**src/rtl/prog_timer_if.sv**
```systemverilog
// Control/status bundle of the programmable step timer.
// master: the block that programs the timer and consumes its status.
// slave : the timer itself.
interface prog_timer_if #(
    parameter int CNT_W = 8
);
    logic             counter_reset;
    logic             run;
    logic             mode;
    logic [CNT_W-1:0] limit;
    logic [CNT_W-1:0] counter;
    logic             tick;
    logic             step;
    logic             wrap;
    logic             done;
    logic             capture_req;
    logic [CNT_W-1:0] capture_val;
    logic             capture_vld;

    modport master (
        output counter_reset, run, mode, limit, capture_req,
        input  counter, tick, step, wrap, done, capture_val, capture_vld
    );

    modport slave (
        input  counter_reset, run, mode, limit, capture_req,
        output counter, tick, step, wrap, done, capture_val, capture_vld
    );
endinterface

```
**src/rtl/prog_timer.sv**
```systemverilog
// Programmable step timer: prescaler -> sub-count -> step counter, all on one
// clock with single-cycle enable pulses (no derived clocks).
// Wrap (periodic) or one-shot mode against a programmable limit.
// Optional feature macro: CAPTURE_EN (counter snapshot on capture_req).
module prog_timer #(
    parameter int PRESCALE       = 5000000,
    parameter int TICKS_PER_STEP = 10,
    parameter int CNT_W          = 8
) (
    input  logic        clock,
    input  logic        reset,
    prog_timer_if.slave bus
);
    localparam int PRE_W = $clog2(PRESCALE);
    localparam int SUB_W = (TICKS_PER_STEP > 1) ? $clog2(TICKS_PER_STEP) : 1;
    localparam logic [PRE_W-1:0] PRE_LAST = PRE_W'(PRESCALE - 1);
    localparam logic [SUB_W-1:0] SUB_LAST = SUB_W'(TICKS_PER_STEP - 1);

    logic [PRE_W-1:0] pre_cnt_r;
    logic [SUB_W-1:0] sub_cnt_r;
    logic [CNT_W-1:0] counter_r;
    logic             done_r;
    logic             tick_r;
    logic             step_r;
    logic             wrap_r;
    logic [CNT_W-1:0] capture_val_r;
    logic             capture_vld_r;

    logic             halted_s;
    logic             advance_s;
    logic             tick_evt_s;
    logic             step_evt_s;
    logic [CNT_W-1:0] cnt_inc_s;
    logic [PRE_W-1:0] pre_next_s;
    logic [SUB_W-1:0] sub_next_s;
    logic [CNT_W-1:0] cnt_next_s;
    logic             done_next_s;
    logic             tick_next_s;
    logic             step_next_s;
    logic             wrap_next_s;

    // Next-state of prescaler, sub-count, counter and status pulses.
    always_comb begin
        halted_s    = bus.mode & done_r;
        advance_s   = bus.run & ~halted_s;
        tick_evt_s  = advance_s & (pre_cnt_r == PRE_LAST);
        step_evt_s  = tick_evt_s & (sub_cnt_r == SUB_LAST);
        cnt_inc_s   = counter_r + CNT_W'(1);
        pre_next_s  = pre_cnt_r;
        sub_next_s  = sub_cnt_r;
        cnt_next_s  = counter_r;
        done_next_s = done_r;
        tick_next_s = 1'b0;
        step_next_s = 1'b0;
        wrap_next_s = 1'b0;
        if (bus.counter_reset) begin
            // Clear wins over a step due this cycle; that step is dropped.
            pre_next_s  = {PRE_W{1'b0}};
            sub_next_s  = {SUB_W{1'b0}};
            cnt_next_s  = {CNT_W{1'b0}};
            done_next_s = 1'b0;
        end else begin
            tick_next_s = tick_evt_s;
            step_next_s = step_evt_s;
            if (advance_s) begin
                pre_next_s = tick_evt_s ? {PRE_W{1'b0}} : pre_cnt_r + PRE_W'(1);
            end else begin
                pre_next_s = pre_cnt_r;
            end
            if (tick_evt_s) begin
                sub_next_s = step_evt_s ? {SUB_W{1'b0}} : sub_cnt_r + SUB_W'(1);
            end else begin
                sub_next_s = sub_cnt_r;
            end
            if (step_evt_s) begin
                if (!bus.mode) begin
                    // >= rather than == so a limit lowered below the count still wraps.
                    if (counter_r >= bus.limit) begin
                        cnt_next_s  = {CNT_W{1'b0}};
                        wrap_next_s = 1'b1;
                    end else begin
                        cnt_next_s = cnt_inc_s;
                    end
                end else begin
                    if (counter_r >= bus.limit) begin
                        cnt_next_s  = counter_r;
                        done_next_s = 1'b1;
                    end else if (cnt_inc_s == bus.limit) begin
                        cnt_next_s  = bus.limit;
                        done_next_s = 1'b1;
                    end else begin
                        cnt_next_s = cnt_inc_s;
                    end
                end
            end else begin
                cnt_next_s = counter_r;
            end
        end
    end

`ifndef CAPTURE_EN
    logic capture_unused_s;
    assign capture_unused_s = bus.capture_req;
`endif

    // State and registered outputs; reset overrides everything.
    always_ff @(posedge clock) begin
        if (reset) begin
            pre_cnt_r     <= {PRE_W{1'b0}};
            sub_cnt_r     <= {SUB_W{1'b0}};
            counter_r     <= {CNT_W{1'b0}};
            done_r        <= 1'b0;
            tick_r        <= 1'b0;
            step_r        <= 1'b0;
            wrap_r        <= 1'b0;
            capture_val_r <= {CNT_W{1'b0}};
            capture_vld_r <= 1'b0;
        end else begin
            pre_cnt_r <= pre_next_s;
            sub_cnt_r <= sub_next_s;
            counter_r <= cnt_next_s;
            done_r    <= done_next_s;
            tick_r    <= tick_next_s;
            step_r    <= step_next_s;
            wrap_r    <= wrap_next_s;
`ifdef CAPTURE_EN
            // Snapshot is the post-update value, so a clear in the same cycle captures 0.
            if (bus.capture_req) begin
                capture_val_r <= cnt_next_s;
                capture_vld_r <= 1'b1;
            end else begin
                capture_val_r <= capture_val_r;
                capture_vld_r <= 1'b0;
            end
`else
            capture_val_r <= {CNT_W{1'b0}};
            capture_vld_r <= 1'b0;
`endif
        end
    end

    assign bus.counter     = counter_r;
    assign bus.tick        = tick_r;
    assign bus.step        = step_r;
    assign bus.wrap        = wrap_r;
    assign bus.done        = done_r;
    assign bus.capture_val = capture_val_r;
    assign bus.capture_vld = capture_vld_r;
endmodule

```
**src/flat_wrapper.sv**
```systemverilog
// flat-port wrapper written by rule: the top's interface ports become plain ports
module prog_timer_flat 
#(
    parameter int PRESCALE       = 5000000,
    parameter int TICKS_PER_STEP = 10,
    parameter int CNT_W          = 8
)
  (clock, reset, bus_counter_reset, bus_run, bus_mode, bus_limit, bus_capture_req, bus_counter, bus_tick, bus_step, bus_wrap, bus_done, bus_capture_val, bus_capture_vld);
  prog_timer_if #(.CNT_W(CNT_W)) bus_i ();
  input  logic clock;
  input  logic reset;
  input wire logic [$bits(bus_i.counter_reset)-1:0] bus_counter_reset;
  input wire logic [$bits(bus_i.run)-1:0] bus_run;
  input wire logic [$bits(bus_i.mode)-1:0] bus_mode;
  input wire logic [$bits(bus_i.limit)-1:0] bus_limit;
  input wire logic [$bits(bus_i.capture_req)-1:0] bus_capture_req;
  output wire logic [$bits(bus_i.counter)-1:0] bus_counter;
  output wire logic [$bits(bus_i.tick)-1:0] bus_tick;
  output wire logic [$bits(bus_i.step)-1:0] bus_step;
  output wire logic [$bits(bus_i.wrap)-1:0] bus_wrap;
  output wire logic [$bits(bus_i.done)-1:0] bus_done;
  output wire logic [$bits(bus_i.capture_val)-1:0] bus_capture_val;
  output wire logic [$bits(bus_i.capture_vld)-1:0] bus_capture_vld;
  assign bus_i.counter_reset = bus_counter_reset;
  assign bus_i.run = bus_run;
  assign bus_i.mode = bus_mode;
  assign bus_i.limit = bus_limit;
  assign bus_i.capture_req = bus_capture_req;
  assign bus_counter = bus_i.counter;
  assign bus_tick = bus_i.tick;
  assign bus_step = bus_i.step;
  assign bus_wrap = bus_i.wrap;
  assign bus_done = bus_i.done;
  assign bus_capture_val = bus_i.capture_val;
  assign bus_capture_vld = bus_i.capture_vld;
  prog_timer #(.PRESCALE(PRESCALE), .TICKS_PER_STEP(TICKS_PER_STEP), .CNT_W(CNT_W)) u_core (.clock(clock), .reset(reset), .bus(bus_i));
endmodule
```
**config.mk**
```make
export PLATFORM = ihp-sg13g2
export DESIGN_NAME = prog_timer_flat
export DESIGN_NICKNAME = d
export VERILOG_FILES = /design/src/rtl/prog_timer_if.sv /design/src/rtl/prog_timer.sv /design/src/flat_wrapper.sv
export SDC_FILE = /design/constraint.sdc
export NUM_CORES = 1
export LEC_CHECK = 0
export BUFFER_PORTS_ARGS = -buffer_cell sg13g2_buf_4
export CAP_MARGIN = 20
export CORE_ASPECT_RATIO = 0.8
export CORE_MARGIN = 24
export CORE_UTILIZATION = 40
export CTS_BUF_LIST = sg13g2_buf_16
export DETAILED_ROUTE_END_ITERATION = 8
export RECOVER_POWER = 50
export SETUP_SLACK_MARGIN = 0.3
export SLEW_MARGIN = 20
export SYNTH_ARGS = -nofsm -noshare
export SYNTH_HDL_FRONTEND = slang
export SYNTH_SLANG_ARGS = --single-unit
```
**constraint.sdc**
```tcl
create_clock -name clock -period 2 [get_ports clock]
set_clock_uncertainty 0.1 [all_clocks]
set_input_delay 0.2 -clock clock [delete_from_list [all_inputs] [get_ports clock]]
set_output_delay 0.2 -clock clock [all_outputs]
set_load 0.01 [all_outputs]
```
Word-level counts from Yosys, hierarchy flattened. Index checks and enable logic that the tools add are counted.

Register bits: 39. Input bits: 14. Output and inout bits: 21. Word-level logic and storage cells: 35.

Add/sub/neg operators: 3. Order comparisons: 1. Equal/unequal tests: 4. Multiplexer cells: 9. Bitwise logic cells: 6. Reductions and logical operators: 5.

Operators by type and width (count): $mux 8 (4); $add 23x1->23 const B (1); $eq 23x23->1 const B (1); $mux 23 (1); $add 8x1->8 const B (1); $eq 8x8->1 (1); $ge 8x8->1 (1); $add 4x1->4 const B (1); $and 1x1->1 (4); $eq 4x4->1 const B (1); $mux 4 (1); $reduce_or 4->1 (1); $mux 1 (3); $reduce_and 3->1 (1); $ne 2x2->1 const B (1); $not 1->1 (2); $reduce_and 2->1 (1); $reduce_bool 2->1 (1); $reduce_or 2->1 (1).

Logic depth before layout (Yosys ltp). Gate-level depths: netlist of run 1.

Depth after elaboration: 7. Gate-level depth with buffers: 9. Depth with buffers taken out: 8.

Worst setup path after synthesis of run 1. Ideal clock, no wire load.

Kind: reg-to-reg. Start point: register u_core.pre_cnt_r[1]. End point: register u_core.pre_cnt_r[22]. Library setup time: 0.126 ns. Data arrival time: 1.314 ns. Required time: 1.774 ns. Path slack: 0.460 ns. Cell stages (with the launch flop): 9. Path buffers: 0. Clock period less this slack: 1.540 ns. Cells stage by stage: dfrbpq_1 > and2_1 > nand4_1 > nor3_1 > and2_1 > and4_2 > nand4_1 > xnor2_1 > nor2_1.

Longest elaborated chain between the ends: 3. Elaborated cells between the ends (all ways): 4. Those cells by class: 1 x add/sub; 1 x eq/ne; 1 x mux; 1 x bitwise.

Ends and longest elaborated chain: from (decl) (line prog_timer.sv:19) `logic [PRE_W-1:0] pre_cnt_r;`; from (signal assigned) (line prog_timer.sv:109) `pre_cnt_r <= {PRE_W{1'b0}};`; from (signal assigned) (line prog_timer.sv:119) `pre_cnt_r <= pre_next_s;`; parallel branches: the longest is 2 deep, another holds $add 23x1->23; $mux 23 (*) (line prog_timer.sv:66) `pre_next_s = tick_evt_s ? {PRE_W{1'b0}} : pre_cnt_r + PRE_W'(1);`.

Every way passes the cells marked *. A chain may end at the register's enable or synchronous reset.

Worst setup path after layout of run 1.
Start point: register u_core.pre_cnt_r[17]. End point: register u_core.counter_r[6], in the netlist u_core.bus.counter[6].

Longest elaborated chain between the ends: 4.

Ends and longest elaborated chain: $eq 23x23->1 (line prog_timer.sv:46) `tick_evt_s = advance_s & (pre_cnt_r == PRE_LAST);`; $and 1x1->1 (line prog_timer.sv:46); $and 1x1->1 (line prog_timer.sv:47) `step_evt_s = tick_evt_s & (sub_cnt_r == SUB_LAST);`; $reduce_and 2->1 (no source line); to (signal assigned) (line prog_timer.sv:111) `counter_r <= {CNT_W{1'b0}};`; to (signal assigned) (line prog_timer.sv:121) `counter_r <= cnt_next_s;`; to (decl) (line prog_timer.sv:21) `logic [CNT_W-1:0] counter_r;`.

No other way between the ends.

==> flow_summary.yaml, run 1 <==
route:
  antenna_left: 0
  wl_per_cell_microns: 20.0
  dr_total_vias: 1897
  dr.pass1.iters: 4
  drt_wl_total_microns: 7140
  avgViaCountPerCell: 5.31
  drt_iter0_markers: 50
  drc: 0
sta:
  setup-violations-final: 0
  clock.fmax_mhz: 598
  slew_viol_final: 0
  hold_violations: 0
  max_slew.worst_pin.slew_ps: 260
  slew_headroom: 0.896
  rsz0062_at_grt: "true"
  tns_ps: 0
  holdWs_ps: 90.1
  drv_fanout: 0
  min_period_ps: 1670
  timing.final.crit_share: 0.836
worst_setup_path:
  rr_endpoint: "u_core.bus.counter[6]$_SDFFE_PP0P_"
  crit_path_end: "u_core.bus.counter[6]$_SDFFE_PP0P_"
  cp_cell_sequence: "nor4_1 -> and4_1 -> nand4_1 -> or4_1 -> buf_1 -> nor3_1 -> o21ai_1 -> o21ai_1"
  slowest_delay_ps: 240
  r2r_slack_ps: 330
  crit_arrival_ps: 1600
  cpMostUsedCell: "o21ai_1"
  path_max_fanout: 8
  cp-start-kind: "register"
  worstReg2RegStart: "u_core.pre_cnt_r[17]$_SDFFE_PP0P_"
  rr_worst_depth: 8
  crit_path_end_kind: "register"
  critical-path-slowest-cell: "or4_1"
  crit_family: "simple AND/OR/NAND/NOR gates"
  cp.required_ps: 1930
  cp_num_cells: 8
  worstSetupPathType: "register to register"
  critPathBufInv: 1
  critPathLaunch: "u_core.pre_cnt_r[17]$_SDFFE_PP0P_"
placement:
  post-dp-hpwl_microns: 5620
  placed_area_sq_um: 4780
  dpl.cell_count: 340
  place.gp.congestion: 0.509
  numPortBuffers: 24
power_and_ir_drop:
  p_int_mw: 1.74
  vdd_drop_max_uv: 6550
  switching_share: 0.143
  p_leak_nw: 316
  p_comb_frac: 0.030
  power_frac_clock: 0.447
  finalPower_mw: 2.03
  p_switching_uw: 290
  power.density_nw_per_um2: 388
  p_seq_frac: 0.523
synthesis:
  synth-xor-area-share: 0.0949
  synth_area_leader_cell: "dfrbpq_1"
  ys_seq_area_frac: 0.463
  synth_mux_area_frac: 0.00879
  synthDistinctLibCells: 31
  yosys.area_share.simple: 0.314
  synth_compound_area_frac: 0.0716
  synth_comb_area_leader: "simple AND/OR/NAND/NOR gates"
  ys_ff_latch: 39
  synthTopCellsByArea: "dfrbpq_1 (46%), nor2_1 (6.2%), o21ai_1 (5.1%), xor2_1 (4.9%), xnor2_1 (4.6%)"
  syn_inst: 273
  netlist.area_leader.share: 0.463
  syn_area_per_cell_sq_um: 15.1
  yosysWarnings: 1
  synth_area_sq_um: 4130
layout:
  num_antenna_cells: 0
  syn2layout_area_growth_pct: 26.6
  fillers: 558
  seq_area_sq_um: 1910
  layout-drive-gt1-share: 0.0896
  multi_input_area_sq_um: 2030
  stdcell_area_sq_um: 5230
  final_cell_count_no_fill: 357
  nets: 372
floorplanning:
  coreArea_sq_um: 9850
  io_pins: 35
  nWellTaps: 0
  num_rows: 23
  die_y_microns: 139
  initial_core_util: 0.419
  die-area_sq_um: 22400
  die_w_microns: 162
cts:
  clockRootBuffer: "buf_16"
  cts_tree: "done"
  ctsHoldBuffers: 0
  worstSkewPairLatency_ps: 160
  cts_sinks: 39
  cts.htree.levels: 3
  numCtsBuffers: 9
  path_clk_slew_ps: 20
  clockBufferDepth: 2
global_routing:
  grt_start_max_net_pins: 9
  antenna_found_initial: 0
  grt_usage: 0.0435
  metal2_usage: 0.0996
  grt_pass1_wl_microns: 11200
  metal3_usage: 0.0767
  grt_pass1_vias: 1916
  use_metal4: 0
  overflow: 0
  top_usage_layer: "Metal2"
status:
  outcome: "complete, no violations"
run:
  maxCapViolCount: 0
hold_path:
  holdPathStages: 2
  worstHoldPathType: "input pin to register"
  hold_start: "bus_mode"
## through the flow
step	util	setup WS, ps
6_report	0.531	328
5_1_grt	0.531	203
4_1_cts	0.529	302
3_5_place_dp	0.485	251
3_3_place_gp	0.485	254
2_1_floorplan	-	460
## power groups by stage
stage	Sequential, mW	Combinational, mW	Clock, mW
final	1.06	0.0607	0.906
after global placement	1.07	0.0570	0
after detailed placement	1.07	0.0579	0
after global routing	1.06	0.0685	0.947
after floorplan	1.07	0.0387	0
after CTS	1.06	0.0582	0.917
## registers in the layout (all words and copies together), names as in the netlist
name,flops
u_core.bus.tick,1
u_core.pre_cnt_r,23
u_core.bus.done,1
u_core.bus.step,1
u_core.sub_cnt_r,4
u_core.bus.counter,8
u_core.bus.wrap,1
## cells in the final DEF (no fill, tap or decap), drive strengths merged, types with 12 or more instances in the layout
master / count
buf: 48
dfrbpq: 39
inv: 12
nand2: 25
nor2: 36
nor2b: 14
nor3: 15
o21ai: 23
tiehi: 39
xnor2: 13
xor2: 14
## logic make-up (layout without fill, tap and decap cells)
family / count (synthesis) / count (layout)
mux: 2 / 2
other cells: 2 / 48
compound gates: 31 / 31
xor+xnor: 27 / 27
buf+inv: 27 / 65
flops: 39 / 39
simple gates: 145 / 145
## metal layers
metal   wire length (microns)  vias to the layer above  part of all wire
Metal3                   3320                       26              0.46
Metal1                      -                     1063                 -
Metal2                   3690                      808              0.52
Metal5                      0                        -                 0
Metal4                    129                        0             0.018
## how the worst min path moves through the flow
stage | endpoint | slack [ps]
6_report | u_core.bus.wrap$_SDFF_PP0_ | 90
5_1_grt | u_core.bus.wrap$_SDFF_PP0_ | 90
4_1_cts | u_core.bus.wrap$_SDFF_PP0_ | 80
3_5_place_dp | u_core.bus.done$_SDFFE_PP0P_ | 210
3_3_place_gp | u_core.bus.done$_SDFFE_PP0P_ | 200
2_1_floorplan | u_core.bus.wrap$_SDFF_PP0_ | 160
## layout make-up
| class | count | area share |
|---|---|---|
| clock buffer | 9 | 0.0781 |
| tie | 48 | 0.0666 |
| multi-input combinational | 205 | 0.389 |
| inverter | 11 | 0.0115 |
| sequential | 39 | 0.366 |
| clock inverter | 1 | 0.00104 |
| timing repair buffer | 44 | 0.0878 |
## timing repair
| action | CTS | global route |
|---|---|---|
| setup endpoints to repair | 8 | 11 |
| pin swaps | 1 | 7 |
| setup buffers | 2 | 5 |
| resized for setup | 1 | 12 |
## Yosys cell counts, drive strengths merged
library cell / n
a21o: 3
a21oi: 3
a22oi: 2
and2: 7
and3: 4
and4: 3
buf: 16
dfrbpq: 39
inv: 11
mux2: 2
nand2: 25
nand2b: 9
nand3: 11
nand4: 10
nor2: 36
nor2b: 14
nor3: 15
nor4: 7
o21ai: 23
or2: 2
or3: 1
or4: 1
tiehi: 1
tielo: 1
xnor2: 13
xor2: 14
Note: power is estimated with default switching activity, not from simulation.
==> run 2, diff against run 1 <==
==> constraint.sdc (replaced) <==
create_clock -name clock -period 1.4 [get_ports clock]
set_clock_uncertainty 0.1 [all_clocks]
set_input_delay 0.14 -clock clock [delete_from_list [all_inputs] [get_ports clock]]
set_output_delay 0.14 -clock clock [all_outputs]
set_load 0.01 [all_outputs]
==> flow_summary.yaml, run 2 (synthesis gave the netlist of run 1 again) <==
status:
  outcome: "complete, but fails checks"
  violations: "setup timing"
worst_setup_path:
  rr_worst_depth: 9
  rr_endpoint: "u_core.bus.counter[7]$_SDFFE_PP0P_"
  slowest_delay_ps: 250
  cp-start-kind: "register"
  cp_cell_sequence: "nor4_1 -> and4_1 -> nand4_1 -> or4_1 -> buf_8 -> buf_1 -> nor2_2 -> o21ai_1 -> o21ai_1"
  cpMostUsedCell: "o21ai_1"
  path_max_fanout: 8
  critPathBufInv: 2
  worstSetupPathType: "register to register"
  crit_path_end_kind: "register"
  cp.required_ps: 1340
  r2r_slack_ps: -100
  worstReg2RegStart: "u_core.pre_cnt_r[10]$_SDFFE_PP0P_"
  crit_family: "simple AND/OR/NAND/NOR gates"
  critical-path-slowest-cell: "or4_1"
  crit_arrival_ps: 1440
route:
  drc: 0
  antenna_left: 0
  avgViaCountPerCell: 5.05
  drt_wl_total_microns: 8420
  wl_per_cell_microns: 19.1
  dr.pass1.iters: 4
  wl_metal4_microns: 133
  drt-metal2-wl_microns: 4630
  route.metal3.wl_microns: 3650
  dr_total_vias: 2222
  drt_iter0_markers: 135
placement:
  place.gp.congestion: 0.488
  placed_area_sq_um: 5310
  post-dp-hpwl_microns: 6450
  numPortBuffers: 24
global_routing:
  grt_start_max_net_pins: 9
  antenna_found_initial: 0
  grt_usage: 0.0526
  grt_pass1_wl_microns: 13500
  grt_pass1_vias: 2287
  overflow: 0
power_and_ir_drop:
  vdd_drop_max_uv: 9100
  p_leak_nw: 271
  p_switching_uw: 439
  p_comb_frac: 0.033
  power.density_nw_per_um2: 484
  finalPower_mw: 2.94
  switching_share: 0.149
  p_int_mw: 2.50
  power_frac_clock: 0.452
  p_seq_frac: 0.515
cts:
  path_clk_slew_ps: 20
  worstSkewPairLatency_ps: 160
  cts_sinks: 39
  ctsHoldBuffers: 0
  clockRootBuffer: "buf_16"
  numCtsBuffers: 9
  cts_tree: "done"
  cts.htree.levels: 3
  clockBufferDepth: 2
layout:
  stdcell_area_sq_um: 6070
  nets: 449
  syn2layout_area_growth_pct: 47.0
  fillers: 527
  num_antenna_cells: 0
  layout-drive-gt1-share: 0.173
  layout_commonest_cell: "buf_1"
  regMostFlops: "u_core.pre_cnt_r"
  largest_register_ffs: 23
  final_cell_mix: "buf_1 (84), tiehi (39), dfrbpq_1 (36)"
floorplanning:
  io_pins: 35
  die_y_microns: 139
  die-area_sq_um: 22400
  num_rows: 23
  die_w_microns: 162
  nWellTaps: 0
  initial_core_util: 0.419
  coreArea_sq_um: 9850
hold_path:
  worstHoldPathType: "input pin to register"
  holdPathStages: 3
  whs_endpoint: "u_core.bus.wrap$_SDFF_PP0_"
  hold_start: "bus_mode"
sta:
  min_period_ps: 1500
  setup_ws_ps: -104
  clock.fmax_mhz: 665
  drv_fanout: 0
  setup-violations-final: 19
  rsz0062_at_grt: "true"
  slew_viol_final: 0
  hold_violations: 0
  timing.final.crit_share: 1.07
  max_slew.worst_pin.slew_ps: 210
  slew_headroom: 0.916
run:
  maxCapViolCount: 0
[run 2: cell types whose count changed in the layout (fill, tap and decap cells not counted), sizes merged]
cell / delta
buf: +80
dlygate4sd2: -3
inv: +6
[run 2: worst max-delay path by stage]
stage                                           start                            endpoint  cells past startpoint
floorplan            u_core.pre_cnt_r[2]$_SDFFE_PP0P_  u_core.bus.counter[3]$_SDFFE_PP0P_                      9
global placement                             bus_mode  u_core.bus.counter[3]$_SDFFE_PP0P_                      9
detailed placement  u_core.pre_cnt_r[17]$_SDFFE_PP0P_  u_core.bus.counter[2]$_SDFFE_PP0P_                      6
CTS                  u_core.pre_cnt_r[2]$_SDFFE_PP0P_  u_core.bus.counter[6]$_SDFFE_PP0P_                     10
global route         u_core.pre_cnt_r[2]$_SDFFE_PP0P_  u_core.bus.counter[3]$_SDFFE_PP0P_                     10
finish              u_core.pre_cnt_r[10]$_SDFFE_PP0P_  u_core.bus.counter[7]$_SDFFE_PP0P_                      9
[run 2: routing by layer]
metal,vias to the layer above,GRT usage,share of wire
Metal1,1228,-,-
Metal2,971,0.129,0.55
Metal3,23,0.0861,0.43
Metal4,0,0,0.016
Metal5,-,0,0
[run 2: stage by stage]
step	hold WS (ps)	cells	util	setup WS [ps]	setup TNS, ps
CTS	139	432	0.611	-72.8	-472
global route	154	440	0.616	-245	-3670
global placement	213	400	0.539	-81.5	-823
floorplan	98.7	319	-	-64.9	-556
detailed placement	219	400	0.539	-84.7	-1000
finish	145	440	0.616	-104	-871
[run 2: layout make-up]
cell class / count / area [sq um] / share of cell area
inverters: 11 / 67.1 / 0.0111
clock buffers: 9 / 408 / 0.0673
repair buffers: 121 / 1140 / 0.188
flip-flops and latches: 39 / 1920 / 0.316
tie cells: 48 / 348 / 0.0574
multi-input cells: 205 / 2150 / 0.354
clock inverters: 7 / 38.1 / 0.00628
[run 2: tightest hold or removal path: cells and delay by family]
| kind | cells | cell delay, ps |
|---|---|---|
| AND/OR/NAND/NOR | 1 | 60 |
| buffers and inverters | 2 | 170 |
[run 2: repair_timing]
| action | 4_1_cts | 5_1_grt |
|---|---|---|
| gates resized for setup | 23 | 7 |
| endpoints found under the setup margin | 33 | 34 |
| cloned | 0 | 0 |
| pin swaps | 22 | 9 |
| setup buffers | 16 | 8 |
[run 2: power by group through the flow]
stage | Sequential [mW] | Combinational (mW) | Clock [mW]
4_1_cts | 1.51 | 0.0924 | 1.35
5_1_grt | 1.51 | 0.108 | 1.40
3_3_place_gp | 1.53 | 0.0890 | 0
3_5_place_dp | 1.53 | 0.0907 | 0
2_1_floorplan | 1.53 | 0.0559 | 0
6_report | 1.51 | 0.0956 | 1.33
==> run 3, diff against run 2 <==
--- a/config.mk
+++ b/config.mk
@@ -7,11 +7,14 @@
 export LEC_CHECK = 0
 export BUFFER_PORTS_ARGS = -buffer_cell sg13g2_buf_4
 export CAP_MARGIN = 20
+export CELL_PAD_IN_SITES_DETAIL_PLACEMENT = 1
+export CELL_PAD_IN_SITES_GLOBAL_PLACEMENT = 2
 export CORE_ASPECT_RATIO = 0.8
 export CORE_MARGIN = 24
-export CORE_UTILIZATION = 40
+export CORE_UTILIZATION = 34
 export CTS_BUF_LIST = sg13g2_buf_16
 export DETAILED_ROUTE_END_ITERATION = 8
+export PLACE_DENSITY_LB_ADDON = 0.1
 export RECOVER_POWER = 50
 export SETUP_SLACK_MARGIN = 0.3
 export SLEW_MARGIN = 20
==> flow_summary.yaml, run 3 (synthesis gave the netlist of run 1 again) <==
route:
  drt_iter0_markers: 77
  dr.pass1.iters: 4
  drt_wl_total_microns: 9110
  wl_per_cell_microns: 20.9
  drc: 0
  avgViaCountPerCell: 4.93
  dr_total_vias: 2143
  antenna_left: 0
floorplanning:
  die-area_sq_um: 25100
  nWellTaps: 0
  io_pins: 35
  coreArea_sq_um: 11600
  die_w_microns: 171
  initial_core_util: 0.355
  die_y_microns: 147
  num_rows: 25
layout:
  final_cell_mix: "buf_1 (72), tiehi (39), dfrbpq_1 (34)"
  post-route-util: 0.525
  num_antenna_cells: 0
  syn2layout_area_growth_pct: 47.6
  regMostFlops: "u_core.pre_cnt_r"
  nets: 444
  layout-drive-gt1-share: 0.202
  layout_commonest_cell: "buf_1"
  largest_register_ffs: 23
power_and_ir_drop:
  p_leak_nw: 335
  power.density_nw_per_um2: 484
  vdd_drop_max_uv: 11100
  finalPower_mw: 2.95
worst_setup_path:
  critical-path-slowest-cell: "dfrbpq_1"
  cp_cell_sequence: "and3_1 -> nand4_1 -> nor3_2 -> and2_2 -> buf_1 -> buf_2 -> and2_2 -> buf_2 -> nand2_2 -> xor2_1 -> nor2_1"
  crit_path_end: "u_core.pre_cnt_r[15]$_SDFFE_PP0P_"
  cp_num_cells: 11
  r2r_slack_ps: -120
  slowest_delay_ps: 180
  cp-start-kind: "register"
  worstSetupPathType: "register to register"
  worstReg2RegStart: "u_core.pre_cnt_r[11]$_SDFFE_PP0P_"
  crit_family: "simple AND/OR/NAND/NOR gates"
  rr_endpoint: "u_core.pre_cnt_r[15]$_SDFFE_PP0P_"
  critPathBufInv: 3
  critPathLaunch: "u_core.pre_cnt_r[11]$_SDFFE_PP0P_"
  rr_worst_depth: 11
  crit_arrival_ps: 1460
  cp.required_ps: 1340
  crit_path_end_kind: "register"
  path_max_fanout: 4
cts:
  cts_sinks: 39
  cts.htree.levels: 3
  ctsHoldBuffers: 0
  path_clk_slew_ps: 20
  worstSkewPairLatency_ps: 160
  cts_tree: "done"
  clockBufferDepth: 2
  numCtsBuffers: 9
  clockRootBuffer: "buf_16"
sta:
  slew_viol_final: 0
  clock.fmax_mhz: 659
  setup-violations-final: 22
  tns_ps: -1310
  min_period_ps: 1520
  setup_ws_ps: -119
  hold_violations: 0
  holdWs_ps: 154
  slew_headroom: 0.861
  drv_fanout: 0
  timing.final.crit_share: 1.08
  max_slew.worst_pin.slew_ps: 349
  rsz0062_at_grt: "true"
global_routing:
  grt_usage: 0.0509
  antenna_found_initial: 0
  grt_pass1_wl_microns: 14500
  grt_pass1_vias: 2384
  grt_start_max_net_pins: 9
  overflow: 0
status:
  outcome: "complete, but fails checks"
  violations: "setup timing"
hold_path:
  worstHoldPathType: "input pin to register"
placement:
  numPortBuffers: 24
  post-dp-hpwl_microns: 7030
  dp_slack_ps: -185
  place.gp.congestion: 0.477
run:
  maxCapViolCount: 0
[run 3: worst reg2reg max path, stage by stage (launching register included)]
cell	delay, ps
dfrbpq_1	180
and3_1	140
nand4_1	130
nor3_2	150
and2_2	140
buf_1	70
buf_2	80
and2_2	120
buf_2	90
nand2_2	50
xor2_1	100
nor2_1	50
[run 3: worst min path at each step]
stage | startpoint | end | depth (start not counted)
finish | reset | u_core.sub_cnt_r[1]$_SDFFE_PP0P_ | 3
global route | reset | u_core.sub_cnt_r[1]$_SDFFE_PP0P_ | 3
CTS | reset | u_core.sub_cnt_r[1]$_SDFFE_PP0P_ | 3
detailed placement | u_core.pre_cnt_r[5]$_SDFFE_PP0P_ | u_core.pre_cnt_r[5]$_SDFFE_PP0P_ | 2
global placement | u_core.sub_cnt_r[3]$_SDFFE_PP0P_ | u_core.sub_cnt_r[3]$_SDFFE_PP0P_ | 2
floorplan | bus_mode | u_core.bus.wrap$_SDFF_PP0_ | 1
[run 3: power by group]
group / switching (mW) / internal, mW / total (mW)
clock: 0.391 / 0.948 / 1.34
combinational: 0.0581 / 0.0383 / 0.0964
sequential: 0.000489 / 1.51 / 1.51
[run 3: metrics by stage]
step	instance area (sq um)	std cells
5_1_grt	6090	435
3_5_place_dp	5320	399
3_3_place_gp	5320	399
4_1_cts	5940	428
2_1_floorplan	4530	319
6_report	6090	435
[run 3: cell type report]
type                            instances  area, sq um
Tie cell                               48          348
Clock buffer                            9          408
Fill cell                             829         5520
Clock inverter                          7         38.1
Sequential cell                        39         1920
Inverter                               11         61.7
Multi-Input combinational cell        205         2180
Timing Repair Buffer                  116         1140
[run 3: what timing repair did]
action / 4_1_cts / 5_1_grt
resized for setup: 17 / 20
gates cloned: 0 / 0
pin swaps: 21 / 16
setup buffers: 13 / 7
setup endpoints to repair: 33 / 35
[run 3: per-layer routing]
| layer | track usage | wire length, microns | vias up |
|---|---|---|---|
| Metal1 | - | - | 1215 |
| Metal2 | 0.120 | 5030 | 926 |
| Metal3 | 0.0866 | 4070 | 2 |
| Metal4 | 0 | 5 | 0 |
| Metal5 | 0 | 0 | - |
